## src/rtl/fpdiv_arbiter_if.sv

```systemverilog
// Request / fpdiv / response bundle of the two-requester fpdiv arbiter.
// slave  : the arbiter's view (accepts requests, drives the fpdiv, returns responses).
// master : the environment's view (requesters, fpdiv, response consumer).
interface fpdiv_arbiter_if;
    logic        req0_valid;
    logic        req0_ready;
    logic [31:0] req0_n;
    logic [31:0] req0_d;
    logic [1:0]  req0_rm;

    logic        req1_valid;
    logic        req1_ready;
    logic [31:0] req1_n;
    logic [31:0] req1_d;
    logic [1:0]  req1_rm;

    logic [31:0] div_n;
    logic [31:0] div_d;
    logic [1:0]  div_rm;
    logic [31:0] div_q;

    logic        resp_valid;
    logic        resp_ready;
    logic        resp_id;
    logic [31:0] resp_q;

    modport slave (
        input  req0_valid, req0_n, req0_d, req0_rm,
        output req0_ready,
        input  req1_valid, req1_n, req1_d, req1_rm,
        output req1_ready,
        output div_n, div_d, div_rm,
        input  div_q,
        output resp_valid, resp_id, resp_q,
        input  resp_ready
    );

    modport master (
        output req0_valid, req0_n, req0_d, req0_rm,
        input  req0_ready,
        output req1_valid, req1_n, req1_d, req1_rm,
        input  req1_ready,
        input  div_n, div_d, div_rm,
        output div_q,
        input  resp_valid, resp_id, resp_q,
        output resp_ready
    );
endinterface

```

## src/rtl/fpdiv_arbiter.sv

```systemverilog
// Two-requester round-robin arbiter in front of a single fixed-latency fpdiv.
// One operation outstanding at most: IDLE -> RUN (LATENCY edges) -> HOLD (until
// the response is taken) -> IDLE. LATENCY must lie in 1..255.
// Optional macro FPDIV_ARB_STATS_EN adds saturating per-requester completion
// counters stat_done0 / stat_done1.
module fpdiv_arbiter #(
    parameter int unsigned LATENCY = 8
) (
    input  logic                 clk,
    input  logic                 reset,
    fpdiv_arbiter_if.slave       bus,
    output logic                 busy
`ifdef FPDIV_ARB_STATS_EN
    ,
    output logic [15:0]          stat_done0,
    output logic [15:0]          stat_done1
`endif
);

    typedef enum logic [1:0] {
        IDLE = 2'd0,
        RUN  = 2'd1,
        HOLD = 2'd2
    } state_t;

    localparam logic [7:0] CNT_LOAD = 8'(LATENCY - 1);

    state_t      state_q;
    state_t      state_d;
    logic [7:0]  cnt_q;
    logic        rr_q;       // id of the requester granted last
    logic        grant_any;
    logic        grant_id;
    logic        resp_hs;

    // Grant selection: a lone requester wins; on a tie the one not granted last wins.
    always_comb begin
        grant_any = bus.req0_valid | bus.req1_valid;
        grant_id  = 1'b0;
        if (bus.req0_valid && bus.req1_valid) begin
            grant_id = ~rr_q;
        end else if (bus.req1_valid) begin
            grant_id = 1'b1;
        end
    end

    assign resp_hs = (state_q == HOLD) && bus.resp_ready;

    // State register.
    always_ff @(posedge clk or posedge reset) begin
        if (reset) begin
            state_q <= IDLE;
        end else begin
            state_q <= state_d;
        end
    end

    // Next-state logic; HOLD always leaves to IDLE so a new grant waits one cycle.
    always_comb begin
        state_d = state_q;
        case (state_q)
            IDLE: if (grant_any)       state_d = RUN;
            RUN:  if (cnt_q == '0)     state_d = HOLD;
            HOLD: if (bus.resp_ready)  state_d = IDLE;
            default:                   state_d = IDLE;
        endcase
    end

    // Outputs decoded from state: handshake readies and busy.
    always_comb begin
        busy           = (state_q != IDLE);
        bus.req0_ready = 1'b0;
        bus.req1_ready = 1'b0;
        if ((state_q == IDLE) && !reset) begin
            bus.req0_ready = bus.req0_valid && (grant_id == 1'b0);
            bus.req1_ready = bus.req1_valid && (grant_id == 1'b1);
        end
    end

    // Operand latch, latency counter, round-robin pointer and response capture.
    always_ff @(posedge clk or posedge reset) begin
        if (reset) begin
            bus.div_n      <= '0;
            bus.div_d      <= '0;
            bus.div_rm     <= '0;
            bus.resp_valid <= 1'b0;
            bus.resp_id    <= 1'b0;
            bus.resp_q     <= '0;
            cnt_q          <= '0;
            rr_q           <= 1'b1;
        end else begin
            case (state_q)
                IDLE: begin
                    if (grant_any) begin
                        bus.div_n   <= grant_id ? bus.req1_n  : bus.req0_n;
                        bus.div_d   <= grant_id ? bus.req1_d  : bus.req0_d;
                        bus.div_rm  <= grant_id ? bus.req1_rm : bus.req0_rm;
                        bus.resp_id <= grant_id;
                        rr_q        <= grant_id;
                        cnt_q       <= CNT_LOAD;
                    end
                end
                RUN: begin
                    if (cnt_q == '0) begin
                        bus.resp_q     <= bus.div_q;
                        bus.resp_valid <= 1'b1;
                    end else begin
                        cnt_q <= cnt_q - 8'd1;
                    end
                end
                HOLD: begin
                    if (bus.resp_ready) begin
                        bus.resp_valid <= 1'b0;
                    end
                end
                default: begin
                    bus.resp_valid <= 1'b0;
                end
            endcase
        end
    end

`ifdef FPDIV_ARB_STATS_EN
    // Saturating completion counters, bumped on each response handshake by owner.
    always_ff @(posedge clk or posedge reset) begin
        if (reset) begin
            stat_done0 <= '0;
            stat_done1 <= '0;
        end else if (resp_hs) begin
            if (!bus.resp_id && (stat_done0 != '1)) stat_done0 <= stat_done0 + 16'd1;
            if ( bus.resp_id && (stat_done1 != '1)) stat_done1 <= stat_done1 + 16'd1;
        end
    end
`else
    logic unused_resp_hs;
    assign unused_resp_hs = resp_hs;
`endif

endmodule
```

## src/flat_wrapper.sv

```systemverilog
// flat-port wrapper written by rule: the top's interface ports become plain ports
module fpdiv_arbiter_flat 
#(
    parameter int unsigned LATENCY = 8
)
  (clk, reset, busy, bus_req0_valid, bus_req0_n, bus_req0_d, bus_req0_rm, bus_req0_ready, bus_req1_valid, bus_req1_n, bus_req1_d, bus_req1_rm, bus_req1_ready, bus_div_n, bus_div_d, bus_div_rm, bus_div_q, bus_resp_valid, bus_resp_id, bus_resp_q, bus_resp_ready);
  fpdiv_arbiter_if bus_i ();
  input  logic clk;
  input  logic reset;
  output logic busy;
  input wire logic [$bits(bus_i.req0_valid)-1:0] bus_req0_valid;
  input wire logic [$bits(bus_i.req0_n)-1:0] bus_req0_n;
  input wire logic [$bits(bus_i.req0_d)-1:0] bus_req0_d;
  input wire logic [$bits(bus_i.req0_rm)-1:0] bus_req0_rm;
  output wire logic [$bits(bus_i.req0_ready)-1:0] bus_req0_ready;
  input wire logic [$bits(bus_i.req1_valid)-1:0] bus_req1_valid;
  input wire logic [$bits(bus_i.req1_n)-1:0] bus_req1_n;
  input wire logic [$bits(bus_i.req1_d)-1:0] bus_req1_d;
  input wire logic [$bits(bus_i.req1_rm)-1:0] bus_req1_rm;
  output wire logic [$bits(bus_i.req1_ready)-1:0] bus_req1_ready;
  output wire logic [$bits(bus_i.div_n)-1:0] bus_div_n;
  output wire logic [$bits(bus_i.div_d)-1:0] bus_div_d;
  output wire logic [$bits(bus_i.div_rm)-1:0] bus_div_rm;
  input wire logic [$bits(bus_i.div_q)-1:0] bus_div_q;
  output wire logic [$bits(bus_i.resp_valid)-1:0] bus_resp_valid;
  output wire logic [$bits(bus_i.resp_id)-1:0] bus_resp_id;
  output wire logic [$bits(bus_i.resp_q)-1:0] bus_resp_q;
  input wire logic [$bits(bus_i.resp_ready)-1:0] bus_resp_ready;
  assign bus_i.req0_valid = bus_req0_valid;
  assign bus_i.req0_n = bus_req0_n;
  assign bus_i.req0_d = bus_req0_d;
  assign bus_i.req0_rm = bus_req0_rm;
  assign bus_req0_ready = bus_i.req0_ready;
  assign bus_i.req1_valid = bus_req1_valid;
  assign bus_i.req1_n = bus_req1_n;
  assign bus_i.req1_d = bus_req1_d;
  assign bus_i.req1_rm = bus_req1_rm;
  assign bus_req1_ready = bus_i.req1_ready;
  assign bus_div_n = bus_i.div_n;
  assign bus_div_d = bus_i.div_d;
  assign bus_div_rm = bus_i.div_rm;
  assign bus_i.div_q = bus_div_q;
  assign bus_resp_valid = bus_i.resp_valid;
  assign bus_resp_id = bus_i.resp_id;
  assign bus_resp_q = bus_i.resp_q;
  assign bus_i.resp_ready = bus_resp_ready;
  fpdiv_arbiter #(.LATENCY(LATENCY)) u_core (.clk(clk), .reset(reset), .bus(bus_i), .busy(busy));
endmodule
```

## config.mk

```make
export PLATFORM = asap7
export DESIGN_NAME = fpdiv_arbiter_flat
export DESIGN_NICKNAME = d
export VERILOG_FILES = /design/src/rtl/fpdiv_arbiter_if.sv /design/src/rtl/fpdiv_arbiter.sv /design/src/flat_wrapper.sv
export SDC_FILE = /design/constraint.sdc
export NUM_CORES = 1
export LEC_CHECK = 0
export ABC_CLOCK_PERIOD_IN_PS = 480
export BUFFER_PORTS_ARGS = -buffer_cell BUFx2_ASAP7_75t_R
export CAP_MARGIN = 20
export CELL_PAD_IN_SITES_DETAIL_PLACEMENT = 0
export CELL_PAD_IN_SITES_GLOBAL_PLACEMENT = 1
export CORE_ASPECT_RATIO = 0.75
export CORE_MARGIN = 1
export CORE_UTILIZATION = 35
export CORNER = TC
export CTS_CLUSTER_DIAMETER = 30
export DETAILED_ROUTE_END_ITERATION = 12
export PLACE_DENSITY = 0.77
export SKIP_LAST_GASP = 1
export SLEW_MARGIN = 20
export SYNTH_ARGS = -nofsm -noshare
export SYNTH_HDL_FRONTEND = slang
export SYNTH_SLANG_ARGS = --single-unit
```

## constraint.sdc

```tcl
# times in ps, capacitances in fF
create_clock -name clk -period 480 [get_ports clk]
set_input_delay 48 -clock clk [delete_from_list [all_inputs] [get_ports clk]]
set_output_delay 48 -clock clk [all_outputs]
set_load 10 [all_outputs]
```

[Word-level counts from Yosys, hierarchy flattened]
Index checks and enable logic that the tools add are counted.
W data, S select, Z words.
Word-level totals
  register bits: 111
  input bits: 169
  logic and storage cells: 51
  latch bits: 0
  output and inout port bits: 103
  memories: 0
  ROM bits: 0
  memory bits (writable): 0
Cells by class
  equal/unequal tests: 6
  add/sub/neg operators: 1
  reductions and logical operators: 14
  multiplexer cells: 17
  order comparisons: 0
  bitwise operators: 4
  divide/modulo/power cells: 0
  multipliers: 0
  shift operators: 0
Operators by type and width (number)
  $mux W32: 2
  $mux W8: 2
  $pmux W8 S2: 1
  $reduce_and A3 Y1: 3
  $logic_not A8 Y1: 1
  $mux W2: 4
  $sub A8 B1 Y8 const B: 1
  $mux W1: 6
  $pmux W2 S3: 1
  $logic_and A1 B1 Y1: 4
  $ne A2 B1 Y1 const B: 2
  $ne A2 B2 Y1 const B: 2
  $reduce_and A2 Y1: 2
  $reduce_bool A2 Y1: 2
  $not A1 Y1: 3
  $pmux W1 S3: 1
  $eq A2 B1 Y1 const B: 1
  $eq A2 B2 Y1 const B: 1
  $logic_not A2 Y1: 1
  $logic_not A1 Y1: 1
  $or A1 B1 Y1: 1

[Depth between registers and ports, before layout]
Gate-level depths: netlist (run 1).
  word-level depth: 5
  gate-level depth with buffers: 6
  depth with buffers taken out: 5

[Least setup slack after synthesis (run 1)]
OpenSTA, ideal clock, no wires.
  path type: in2out
  from: in reset
  to: out bus_req0_ready
  required time: 432.0 ps
  arrival time: 524.3 ps
  slack: -92.3 ps
  path buffers: 0
  cell stages on the path: 2
  cells stage by stage: INVx1 > AND4x1
On the way
  longest elaborated chain between the ends: 3
RTL lines
  start: declaration: RTL line flat_wrapper.sv:9  | input logic reset;
  $logic_not A1 Y1 (no source line)
  $logic_and A1 B1 Y1: RTL line fpdiv_arbiter.sv:74  | if ((state_q == IDLE) && !reset) begin
  $mux W1: RTL line fpdiv_arbiter.sv:74
  end: declaration: RTL line flat_wrapper.sv:15  | output wire logic [$bits(bus_i.req0_ready)-1:0] bus_req0_ready;
No other way between the ends.

[Worst setup path after layout (run 1)]
  from: reg u_core.rr_q
  to: out bus_req1_ready
On the way
  longest elaborated chain between the ends: 4
RTL lines
  start: declaration: RTL line fpdiv_arbiter.sv:31  | logic rr_q;
  start signal: assignment: RTL line fpdiv_arbiter.sv:99  | rr_q <= grant_id;
  $not A1 Y1: RTL line fpdiv_arbiter.sv:41  | grant_id = ~rr_q;
  $mux W1: RTL line fpdiv_arbiter.sv:40  | if (bus.req0_valid && bus.req1_valid) begin
  $logic_and A1 B1 Y1: RTL line fpdiv_arbiter.sv:76  | bus.req1_ready = bus.req1_valid && (grant_id == 1'b1);
  $mux W1: RTL line fpdiv_arbiter.sv:74
  end: declaration: RTL line flat_wrapper.sv:20  | output wire logic [$bits(bus_i.req1_ready)-1:0] bus_req1_ready;
No other way between the ends.

==> out/qor.txt, run 1 <==
Vias/cell = 6.51
Synth area leader = DFFASRHQNx1
DR pass1 iterations = 6
CP Capture Type = output port
Fin worst setup slack = 112 ps
Max_cap viols = 0
Int Power = 986 uW
Vias in the first global route = 7042
Psw = 935 uW
Clk network pwr share = 7.0%
Synth area leaders = DFFASRHQNx1, OA21x2, AO21x1
Dominant synthesized flop cell = DFFASRHQNx1
WP data required = 432 ps
Reg clk slew, reported paths = 33 ps
FF/Latch Area = 42.1 um^2
Post-synth top area share = 47.6%
P&R area growth vs syn = 31.8%
Rows = 50
Sequential share of power = 27.3%
Critical path type = reg2out
Final Util = 47.1%
Final setup violation count = 0
Total negative slack = 0 ps
Gr usage total = 9.13%
Hold Buf Count CTS = 33
Net Sw Frac = 48.7%
Initial DRC Count = 143
Area of the core = 247 um^2
Ant. Diodes = 0
Post-cts sizing count = 0
Slew @ Worst Pin = 215 ps
Remaining antenna violation count = 0
CTS tree = built
Register area share after synthesis = 47.6%
Critical Path Fanout Max = 68
Fraction of layout cells with a size suffix above 1 = 55.7%
Largest net degree at the start of global routing = 69
Tcrit/Tclk final = 76.7%
DR DRC count = 0
Ys Warns = 1
H-tree depth = 3
Buffers on Ports = 271
CTS buffer count = 9
VDD IR max = 3.16 mV
Synth Instances = 649
Fin Clk Skew = 5.68 ps
Post-DP HPWL = 1.74 mm
Lkg Pwr = 80.7 nW
Largest delay share family, worst path = buffers and inverters
Combinational power share = 65.6%
Synth Cell Area = 88.3 um^2
Syn_area_per_cell = 0.136 um^2
Root buffer cell = BUFx4
Outcome = finished clean
Die Span X = 20.3 um
WL final = 2.42 mm
Die Y-Extent = 15.8 um
# clock sinks = 111
Fmax = 2.72 GHz
RD Place Congestion = 0.560
Unrepaired setup endpoints after global routing = false
First-pass GRT wire length = 3.71 mm
IO Pins = 272
Worst-path cell chain = BUFx3 > OA21x2 > AND3x1 > BUFx2
Post-place setup slack = 124 ps
Clock buffer depth = 2
PD cells = 16500 nW/um^2
Via count = 7391
Fillers = 1373
Slowest stage delay, CP = 69 ps
Worst hold path class = in2async
Post-CTS setup buffers = 0
Post-DR wirelength/cell = 2.13 um
Crit path DAT = 320 ps
Final hold vios = 0
Grt ovf = 0
Buffers & Inverters on Critical Path = 2
Asr flop ratio synth = 100%
Slew headroom = 32.7%
Final slew viol count = 0
NumNets Final = 1200
Synth unique cells = 28
Post-Layout Inst Area = 116 um^2
Initial core utilization = 35.7%
Area of the multi-input gates = 36.9 um^2
Total power = 1.92 mW
Dpl cell area = 113 um^2
Die area = 321 um^2
Fin crit period = 368 ps
Setup crit start kind = flip-flop
Slowest CP cell = BUFx3
Clock latency on the worst-skew pair = 69 ps
Synth Register Bits = 111
flip-flops by register name, summed over array words and instances, names as in the netlist:
register / flops
u_core.bus.div_d: 32
u_core.bus.div_n: 32
u_core.bus.resp_q: 32
u_core.cnt_q: 8
u_core.bus.div_rm: 2
u_core.state_q: 2
u_core.bus.resp_id: 1
u_core.bus.resp_valid: 1
u_core.rr_q: 1
worst register-to-register path, stage by stage (launching register included):
cell         delay (ps)
DFFASRHQNx1          82
AND3x2               44
AND5x2               98
NAND2x2              79
OA21x2               57
routing by layer:
metal	GRT usage, %	routed length [um]
M4	3.59	275
M7	0	0
M6	0	0
M5	4.73	225
M2	20.8	901
M3	16.2	1020
placed cells by master, fill, tap and decap left out, types with 3 or more instances in the layout:
cell type,count
BUFx4,9
OR3x1,6
OAI21x1,3
INVx1,111
BUFx2,306
BUFx3,7
AO21x1,100
OA21x2,103
AO22x1,3
OA211x2,67
DFFASRHQNx1,111
BUFx6f,3
OR2x2,66
TIEHIx1,111
OAI22x1,3
AND4x1,3
power groups by stage:
stage                     Sequential, mW  Combinational, mW  Clock (mW)
after floorplan                    0.532               1.05           0
after global placement             0.534               1.26           0
after detailed placement           0.535               1.26           0
after CTS                          0.526               1.27       0.139
after global routing               0.532               1.31       0.146
final                              0.525               1.26       0.135
logic make-up (layout without fill, tap and decap cells):
kind of cell,count (synthesis),in the layout,share of synthesized area (%)
AO/OA/AOI/OAI,282,282,32.4
AND/OR/NAND/NOR,87,87,9.13
other,1,111,0.0495
XOR/XNOR,1,1,0.182
flip-flops,111,111,47.6
buffers and inverters,167,443,10.6
path summary, 6_finish.rpt:
check / slack, ps / to / depth (start not counted) / startpoint
worst max-delay path: 112 / bus_req1_ready / 4 / u_core.rr_q$_DFFE_PP1P_
worst min-delay path: 6 / u_core.bus.resp_q[11]$_DFFE_PP0P_ / 3 / reset
worst max register to register: 115 / u_core.bus.resp_q[17]$_DFFE_PP0P_ / 4 / u_core.cnt_q[0]$_DFFE_PP0P_
max in group asynchronous: 332 / u_core.bus.div_d[14]$_DFFE_PP0P_ / 4 / reset
worst min register to register: 70 / u_core.bus.resp_id$_DFFE_PP0P_ / 2 / u_core.bus.resp_id$_DFFE_PP0P_
min in group clk: 8 / u_core.state_q[1]$_DFFE_PP0P_ / 3 / bus_resp_ready
metrics by stage:
stage / instances / hold WS [ps]
after detailed placement: 1087 / 67.9
after global placement: 1087 / 68.4
after CTS: 1135 / 4.90
after global routing: 1135 / 3.47
after floorplan: 759 / 58.7
final: 1135 / 6.08
area by class of cell:
type,instances,share of cell area [%]
sequential,111,36.1
timing repair buffer,314,19.9
tap,100,2.50
clock inverter,4,0.338
multi-input combinational,370,31.7
inverter,114,4.33
clock buffer,11,0.914
tie,111,4.17
synth_stat cells (all sizes together) (2+ instances only):
| library cell | instances |
|---|---|
| AND2 | 2 |
| AND3 | 3 |
| AND4 | 5 |
| AO21 | 100 |
| AO22 | 3 |
| AO32 | 2 |
| BUF | 53 |
| DFFASRHQN | 111 |
| INV | 114 |
| NAND2 | 2 |
| OA21 | 103 |
| OA211 | 67 |
| OAI21 | 3 |
| OAI22 | 3 |
| OR2 | 66 |
| OR3 | 6 |
Note: power is estimated with default switching activity, not from simulation.
==> inputs of run 2 (changes only) <==
--- a/config.mk
+++ b/config.mk
@@ -5,7 +5,7 @@
 export SDC_FILE = /design/constraint.sdc
 export NUM_CORES = 1
 export LEC_CHECK = 0
-export ABC_CLOCK_PERIOD_IN_PS = 480
+export ABC_CLOCK_PERIOD_IN_PS = 325
 export BUFFER_PORTS_ARGS = -buffer_cell BUFx2_ASAP7_75t_R
 export CAP_MARGIN = 20
 export CELL_PAD_IN_SITES_DETAIL_PLACEMENT = 0
==> constraint.sdc (replaced) <==
# times in ps, capacitances in fF
create_clock -name clk -period 325 [get_ports clk]
set_input_delay 32.5 -clock clk [delete_from_list [all_inputs] [get_ports clk]]
set_output_delay 32.5 -clock clk [all_outputs]
set_load 10 [all_outputs]
==> run 2 against run 1 <==
Worst setup slack worse by 94 ps; largest power group unchanged; cell count increased by 9.7%; routed wire length up 4.7%; clock-buffer cell count stayed put; die area is the same; total power increased by 51%; flip-flop and latch count unchanged; clock skew rose by 0.63 ps; highest routed layer unchanged.
==> out/qor.txt, run 2 (same netlist as run 1, synthesis figures left out) <==
PD cells = 23200 nW/um^2 (+41%)
Final cell count without fillers = 1245 (+9.7%)
Hold Path Origin = bus_req0_n[17]
WL final = 2.53 mm (+4.7%)
Via count = 7950 (+7.6%)
Commonest non-fill, non-tap cells in the layout = BUFx2, INVx1, DFFASRHQNx1, TIEHIx1, OA21x2
CP Capture Type = output port
DR pass1 iterations = 4 (-2)
Commonest non-fill, non-tap cell in the layout = BUFx2
Vias/cell = 6.39 (-1.9%)
Lkg Pwr = 89.7 nW (+11%)
First-pass GRT wire length = 3.85 mm (+3.9%)
Worst r2r src = u_core.cnt_q[1]$_DFFE_PP0P_
Largest net degree at the start of global routing = 60 (-13%)
Hold depth = 3
Ant. Diodes = 0 (unchanged)
Largest delay share family, worst path = flip-flops
Fillers = 1405 (+2.3%)
Post-CTS setup buffers = 0 (unchanged)
Rows = 50 (unchanged)
Grt ovf = 0 (unchanged)
Crit path DAT = 274 ps (-46 ps)
Post-Layout Inst Area = 125 um^2 (+7.5%)
Clock latency on the worst-skew pair = 70 ps (about the same)
H-tree depth = 3 (unchanged)
Initial core utilization = 35.7% (unchanged)
Post-DR wirelength/cell = 2.03 um (-4.5%)
Setup crit start kind = flip-flop
# clock sinks = 111 (unchanged)
Slew headroom = 41.4% (+8.7 points)
NumNets Final = 1309 (+9.1%)
Total negative slack = 0 ps (unchanged)
Tcrit/Tclk final = 94.5%
FF/Latch Area = 42.1 um^2 (unchanged)
Root buffer cell = BUFx4
Fin crit period = 307 ps
Post-DP HPWL = 1.82 mm (+4.6%)
Remaining antenna violation count = 0 (unchanged)
Placed Instances = 1097 (+0.92%)
Buffers & Inverters on Critical Path = 2 (unchanged)
Slew @ Worst Pin = 187 ps (-27.9 ps)
IO Pins = 272 (unchanged)
Critical Path Fanout Max = 39 (-43%)
Critical path type = reg2out
CTS buffer count = 9 (unchanged)
Max_cap viols = 0 (unchanged)
Outcome = finished clean
WP data required = 293 ps (-140 ps)
Worst hold path class = in2reg
Vias in the first global route = 7473 (+6.1%)
VDD IR max = 4.97 mV (+57%)
Unrepaired setup endpoints after global routing = false
Buffers on Ports = 271 (unchanged)
RD Place Congestion = 0.563 (+0.46%)
Gr usage total = 9.42% (+0.30 points)
Die Y-Extent = 15.8 um (unchanged)
Biggest regs = u_core.bus.div_d: 32 flops, u_core.bus.div_n: 32 flops, u_core.bus.resp_q: 32 flops
Fraction of layout cells with a size suffix above 1 = 59.9% (+4.3 points)
Worst reg2reg endpoint = u_core.bus.resp_q[16]$_DFFE_PP0P_
Initial DRC Count = 246 (+72%)
Final slew viol count = 0 (unchanged)
Hold EP = u_core.bus.div_n[17]$_DFFE_PP0P_
Reg2Reg Depth = 4 (unchanged)
Worst-path cell chain = BUFx6f > OA21x2 > AND3x1 > BUFx3
Area of the multi-input gates = 36.9 um^2 (unchanged)
P&R area growth vs syn = 41.8%
Fmax = 3.26 GHz
DR DRC count = 0 (unchanged)
Slowest CP cell = DFFASRHQNx1
Die Span X = 20.3 um (unchanged)
Slowest stage delay, CP = 74 ps (+5 ps)
Total power = 2.91 mW (+51%)
Final hold vios = 0 (unchanged)
Clock buffer depth = 2 (unchanged)
Worst R2R Setup Slack = 35 ps (-80 ps)
Final setup violation count = 0 (unchanged)
Die area = 321 um^2 (unchanged)
Dpl cell area = 114 um^2 (+0.83%)
Area of the core = 247 um^2 (unchanged)
Reg clk slew, reported paths = 30 ps (-3 ps)
Fin Clk Skew = 6.31 ps (+0.631 ps)
CTS tree = built
[run 2: power by group]
group          internal (mW)  switching (mW)
clock                 0.0846           0.147
sequential             0.706          0.0660
combinational          0.712            1.19
total                   1.50            1.41
[run 2: what timing repair did]
action | 4_1_cts | 5_1_grt
hold endpoints to repair | 96 | 4
setup endpoints to repair | 0 | 1
hold buffers | 128 | 4
resized for setup | 0 | 1
[run 2: worst register-to-register path, delay by kind of cell, from the launching register on]
family,cells,stage delay (ps)
AO/OA/AOI/OAI,1,48
flip-flops,1,79
AND/OR/NAND/NOR,3,158
[run 2: worst max-delay path by stage]
| stage | from | end | slack (ps) | cells after the start |
|---|---|---|---|---|
| after floorplan | reset | bus_req0_ready | 47 | 2 |
| after global placement | u_core.cnt_q[1]$_DFFE_PP0P_ | u_core.bus.resp_q[22]$_DFFE_PP0P_ | 45 | 4 |
| after detailed placement | u_core.cnt_q[1]$_DFFE_PP0P_ | u_core.bus.resp_q[22]$_DFFE_PP0P_ | 43 | 4 |
| after CTS | u_core.rr_q$_DFFE_PP1P_ | bus_req1_ready | 6 | 4 |
| after global routing | u_core.rr_q$_DFFE_PP1P_ | bus_req1_ready | 5 | 4 |
| final | u_core.rr_q$_DFFE_PP1P_ | bus_req1_ready | 18 | 4 |
[run 2: metal layers]
metal	track usage (%)	wire length, um	vias up
M7	0	0	-
M6	0	0	0
M1	-	-	3036
M2	21.7	970	4184
M4	3.29	258	181
M3	17.8	1130	549
M5	3.65	172	0
[run 2: layout make-up]
cell class / count / share of cell area, %
Clock buffer: 11 / 1.04
Timing Repair Buffer: 423 / 25.1
Clock inverter: 5 / 0.617
Sequential cell: 111 / 33.6
Multi-Input combinational cell: 370 / 29.5
Tap cell: 100 / 2.33
Inverter: 114 / 4.03
Tie cell: 111 / 3.88
[run 2: per-stage QoR]
step	worst slack [ps]	hold WS, ps	util [%]
after CTS	6.09	0.447	50.5
after global placement	45.3	38.0	45.9
after detailed placement	43.3	37.8	45.9
after floorplan	46.7	43.2	-
final	18.0	4.04	50.7
after global routing	4.89	0.100	50.7
==> inputs of run 3 (changes only) <==
--- a/config.mk
+++ b/config.mk
@@ -5,7 +5,7 @@
 export SDC_FILE = /design/constraint.sdc
 export NUM_CORES = 1
 export LEC_CHECK = 0
-export ABC_CLOCK_PERIOD_IN_PS = 325
+export ABC_CLOCK_PERIOD_IN_PS = 340
 export BUFFER_PORTS_ARGS = -buffer_cell BUFx2_ASAP7_75t_R
 export CAP_MARGIN = 20
 export CELL_PAD_IN_SITES_DETAIL_PLACEMENT = 0
@@ -16,7 +16,7 @@
 export CORNER = TC
 export CTS_CLUSTER_DIAMETER = 30
 export DETAILED_ROUTE_END_ITERATION = 12
-export PLACE_DENSITY = 0.77
+export PLACE_DENSITY = 0.74
 export SKIP_LAST_GASP = 1
 export SLEW_MARGIN = 20
 export SYNTH_ARGS = -nofsm -noshare
==> constraint.sdc (replaced) <==
# times in ps, capacitances in fF
create_clock -name clk -period 340 [get_ports clk]
set_input_delay 34 -clock clk [delete_from_list [all_inputs] [get_ports clk]]
set_output_delay 34 -clock clk [all_outputs]
set_load 10 [all_outputs]
==> run 3 against run 2 <==
Cell count is 1.0% lower; combinational power is 5% lower; routed wire length down 1.4%; critical path type unchanged; critical endpoint unchanged; largest cell class unchanged; largest power group unchanged.
==> out/qor.txt, run 3 (same netlist as run 1, synthesis figures left out) <==
WL final = 2.50 mm (-1.4%)
Clock buffer depth = 2 (unchanged)
Worst reg2reg endpoint = u_core.bus.resp_q[23]$_DFFE_PP0P_
Initial core utilization = 35.7% (unchanged)
RD Place Congestion = 0.576 (+2.3%)
CP Capture Type = output port
Critical path type = reg2out
Largest net degree at the start of global routing = 79 (+32%)
Fin worst setup slack = 17.6 ps (-0.445 ps)
Slew headroom = 48.2% (+6.7 points)
WHS = 6.66 ps (+2.63 ps)
Die Span X = 20.3 um (unchanged)
DR pass1 iterations = 4 (unchanged)
IO Pins = 272 (unchanged)
Worst hold path class = in2reg
M4 Resource Use GR = 3.81% (+0.51 points)
Post-DP HPWL = 1.77 mm (-2.7%)
Vias in the first global route = 7224 (-3.3%)
Post-place setup slack = 43.4 ps (+0.0659 ps)
DR DRC count = 0 (unchanged)
Tcrit/Tclk final = 94.8%
Worst setup path endpoint = bus_req1_ready
Max_cap viols = 0 (unchanged)
VDD IR max = 5.30 mV (+6.8%)
Final slew viol count = 0 (unchanged)
Vias/cell = 6.35 (-0.52%)
M3 Resource Use GR = 16.6% (-1.2 points)
M2 wire length = 958 um (-1.2%)
Gr usage total = 9.24% (-0.18 points)
Total negative slack = 0 ps (unchanged)
Crit path DAT = 288 ps (+14 ps)
Busiest layer in global routing = M2
Commonest non-fill, non-tap cells in the layout = BUFx2, INVx1, DFFASRHQNx1, TIEHIx1, OA21x2
Unrepaired setup endpoints after global routing = false
Final hold vios = 0 (unchanged)
Buffers on Ports = 271 (unchanged)
Die area = 321 um^2 (unchanged)
P&R area growth vs syn = 40.7%
Worst R2R Setup Slack = 30 ps (-5 ps)
Ant. Diodes = 0 (unchanged)
WP data required = 306 ps (+14 ps)
Post-DR wirelength/cell = 2.03 um (-0.38%)
CTS tree = built
Via count = 7826 (-1.6%)
Critical Path Fanout Max = 68 (+74%)
# clock sinks = 111 (unchanged)
Setup crit start = u_core.rr_q$_DFFE_PP1P_
Clock latency on the worst-skew pair = 68 ps (-2 ps)
Die Y-Extent = 15.8 um (unchanged)
M4 WL = 285 um (+10%)
Fin Clk Skew = 5.56 ps (-0.755 ps)
Fraction of layout cells with a size suffix above 1 = 59.5% (-0.46 points)
H-tree depth = 3 (unchanged)
Lkg Pwr = 88.9 nW (-0.84%)
First-pass GRT wire length = 3.75 mm (-2.7%)
Reg clk slew, reported paths = 31 ps (about the same)
Biggest regs = u_core.bus.div_d: 32 flops, u_core.bus.div_n: 32 flops, u_core.bus.resp_q: 32 flops
Hold depth = 3 (unchanged)
Fillers = 1349 (-4.0%)
Commonest non-fill, non-tap cell in the layout = BUFx2
Worst r2r src = u_core.cnt_q[0]$_DFFE_PP0P_
Outcome = finished clean
Root buffer cell = BUFx4
Reg2Reg Depth = 4 (unchanged)
Area of the core = 247 um^2 (unchanged)
Final setup violation count = 0 (unchanged)
Post-cts sizing count = 0 (unchanged)
Setup crit start kind = flip-flop
Remaining antenna violation count = 0 (unchanged)
Fmax = 3.10 GHz
Initial DRC Count = 211 (-14%)
Grt ovf = 0 (unchanged)
Rows = 50 (unchanged)
Final Util = 50.3% (-0.40 points)
M2 Use GR = 21.3% (-0.34 points)
Fin crit period = 322 ps
PD cells = 22300 nW/um^2 (-3.9%)
Slew @ Worst Pin = 166 ps (-21.5 ps)
Routed length on M3 = 1.07 mm (-5.1%)
CTS buffer count = 9 (unchanged)
NumNets Final = 1296 (-0.99%)
-- run 3: changes by cell type in the layout (fill, tap and decap cells not counted), sizes merged --
cell     previous run  this run
BUF               434       423
CKINVDC             1         0
INV               118       117
-- run 3: critical path, stage by stage (launching register included) --
cell	delay [ps]
DFFASRHQNx1	70
BUFx6f	41
OA21x2	39
AND3x1	26
BUFx2	38
-- run 3: through the flow --
stage	cell area, um^2	power, mW	cells
after CTS	122	2.78	1205
after global routing	124	2.86	1232
after global placement	113	2.54	1091
final	124	2.78	1232
after floorplan	93.2	2.23	759
after detailed placement	113	2.55	1091
-- run 3: repair_timing --
| action | CTS | global route |
|---|---|---|
| setup buffers | 0 | 0 |
| hold endpoints to repair | 66 | 40 |
| hold buffers | 98 | 27 |
-- run 3: cell type report --
| class | instances | area (um^2) | area share, % |
|---|---|---|---|
| Inverter | 114 | 5.04 | 4.06 |
| Tap cell | 100 | 2.92 | 2.35 |
| Sequential cell | 111 | 42.1 | 33.9 |
| Multi-Input combinational cell | 370 | 36.9 | 29.7 |
| Clock buffer | 13 | 1.62 | 1.30 |
| Timing Repair Buffer | 410 | 30.6 | 24.6 |
| Tie cell | 111 | 4.86 | 3.91 |
| Clock inverter | 3 | 0.292 | 0.235 |
-- run 3: how the worst min path moves through the flow --
| stage | from | to | slack [ps] |
|---|---|---|---|
| 3_3_place_gp | bus_div_q[2] | u_core.bus.resp_q[2]$_DFFE_PP0P_ | 61 |
| 6_report | bus_req0_d[9] | u_core.bus.div_d[9]$_DFFE_PP0P_ | 7 |
| 2_1_floorplan | bus_div_q[0] | u_core.bus.resp_q[0]$_DFFE_PP0P_ | 45 |
| 3_5_place_dp | bus_div_q[5] | u_core.bus.resp_q[5]$_DFFE_PP0P_ | 61 |
| 5_1_grt | bus_req0_d[25] | u_core.bus.div_d[25]$_DFFE_PP0P_ | 0.2 |
| 4_1_cts | bus_req0_n[12] | u_core.bus.div_n[12]$_DFFE_PP0P_ | 0.02 |
-- run 3: report_power, final --
part | switching, mW | leakage (nW) | internal, mW
clock | 0.128 | 2.39 | 0.0925
sequential | 0.0650 | 20.3 | 0.675
combinational | 1.14 | 66.3 | 0.676
total | 1.33 | 88.9 | 1.44
-- run 3: routing by layer --
metal / vias to the layer above / share of wire, %
M7: - / 0
M6: 0 / 0
M5: 0 / 7.1
M4: 176 / 11
M3: 562 / 43
M2: 4078 / 38
M1: 3010 / -
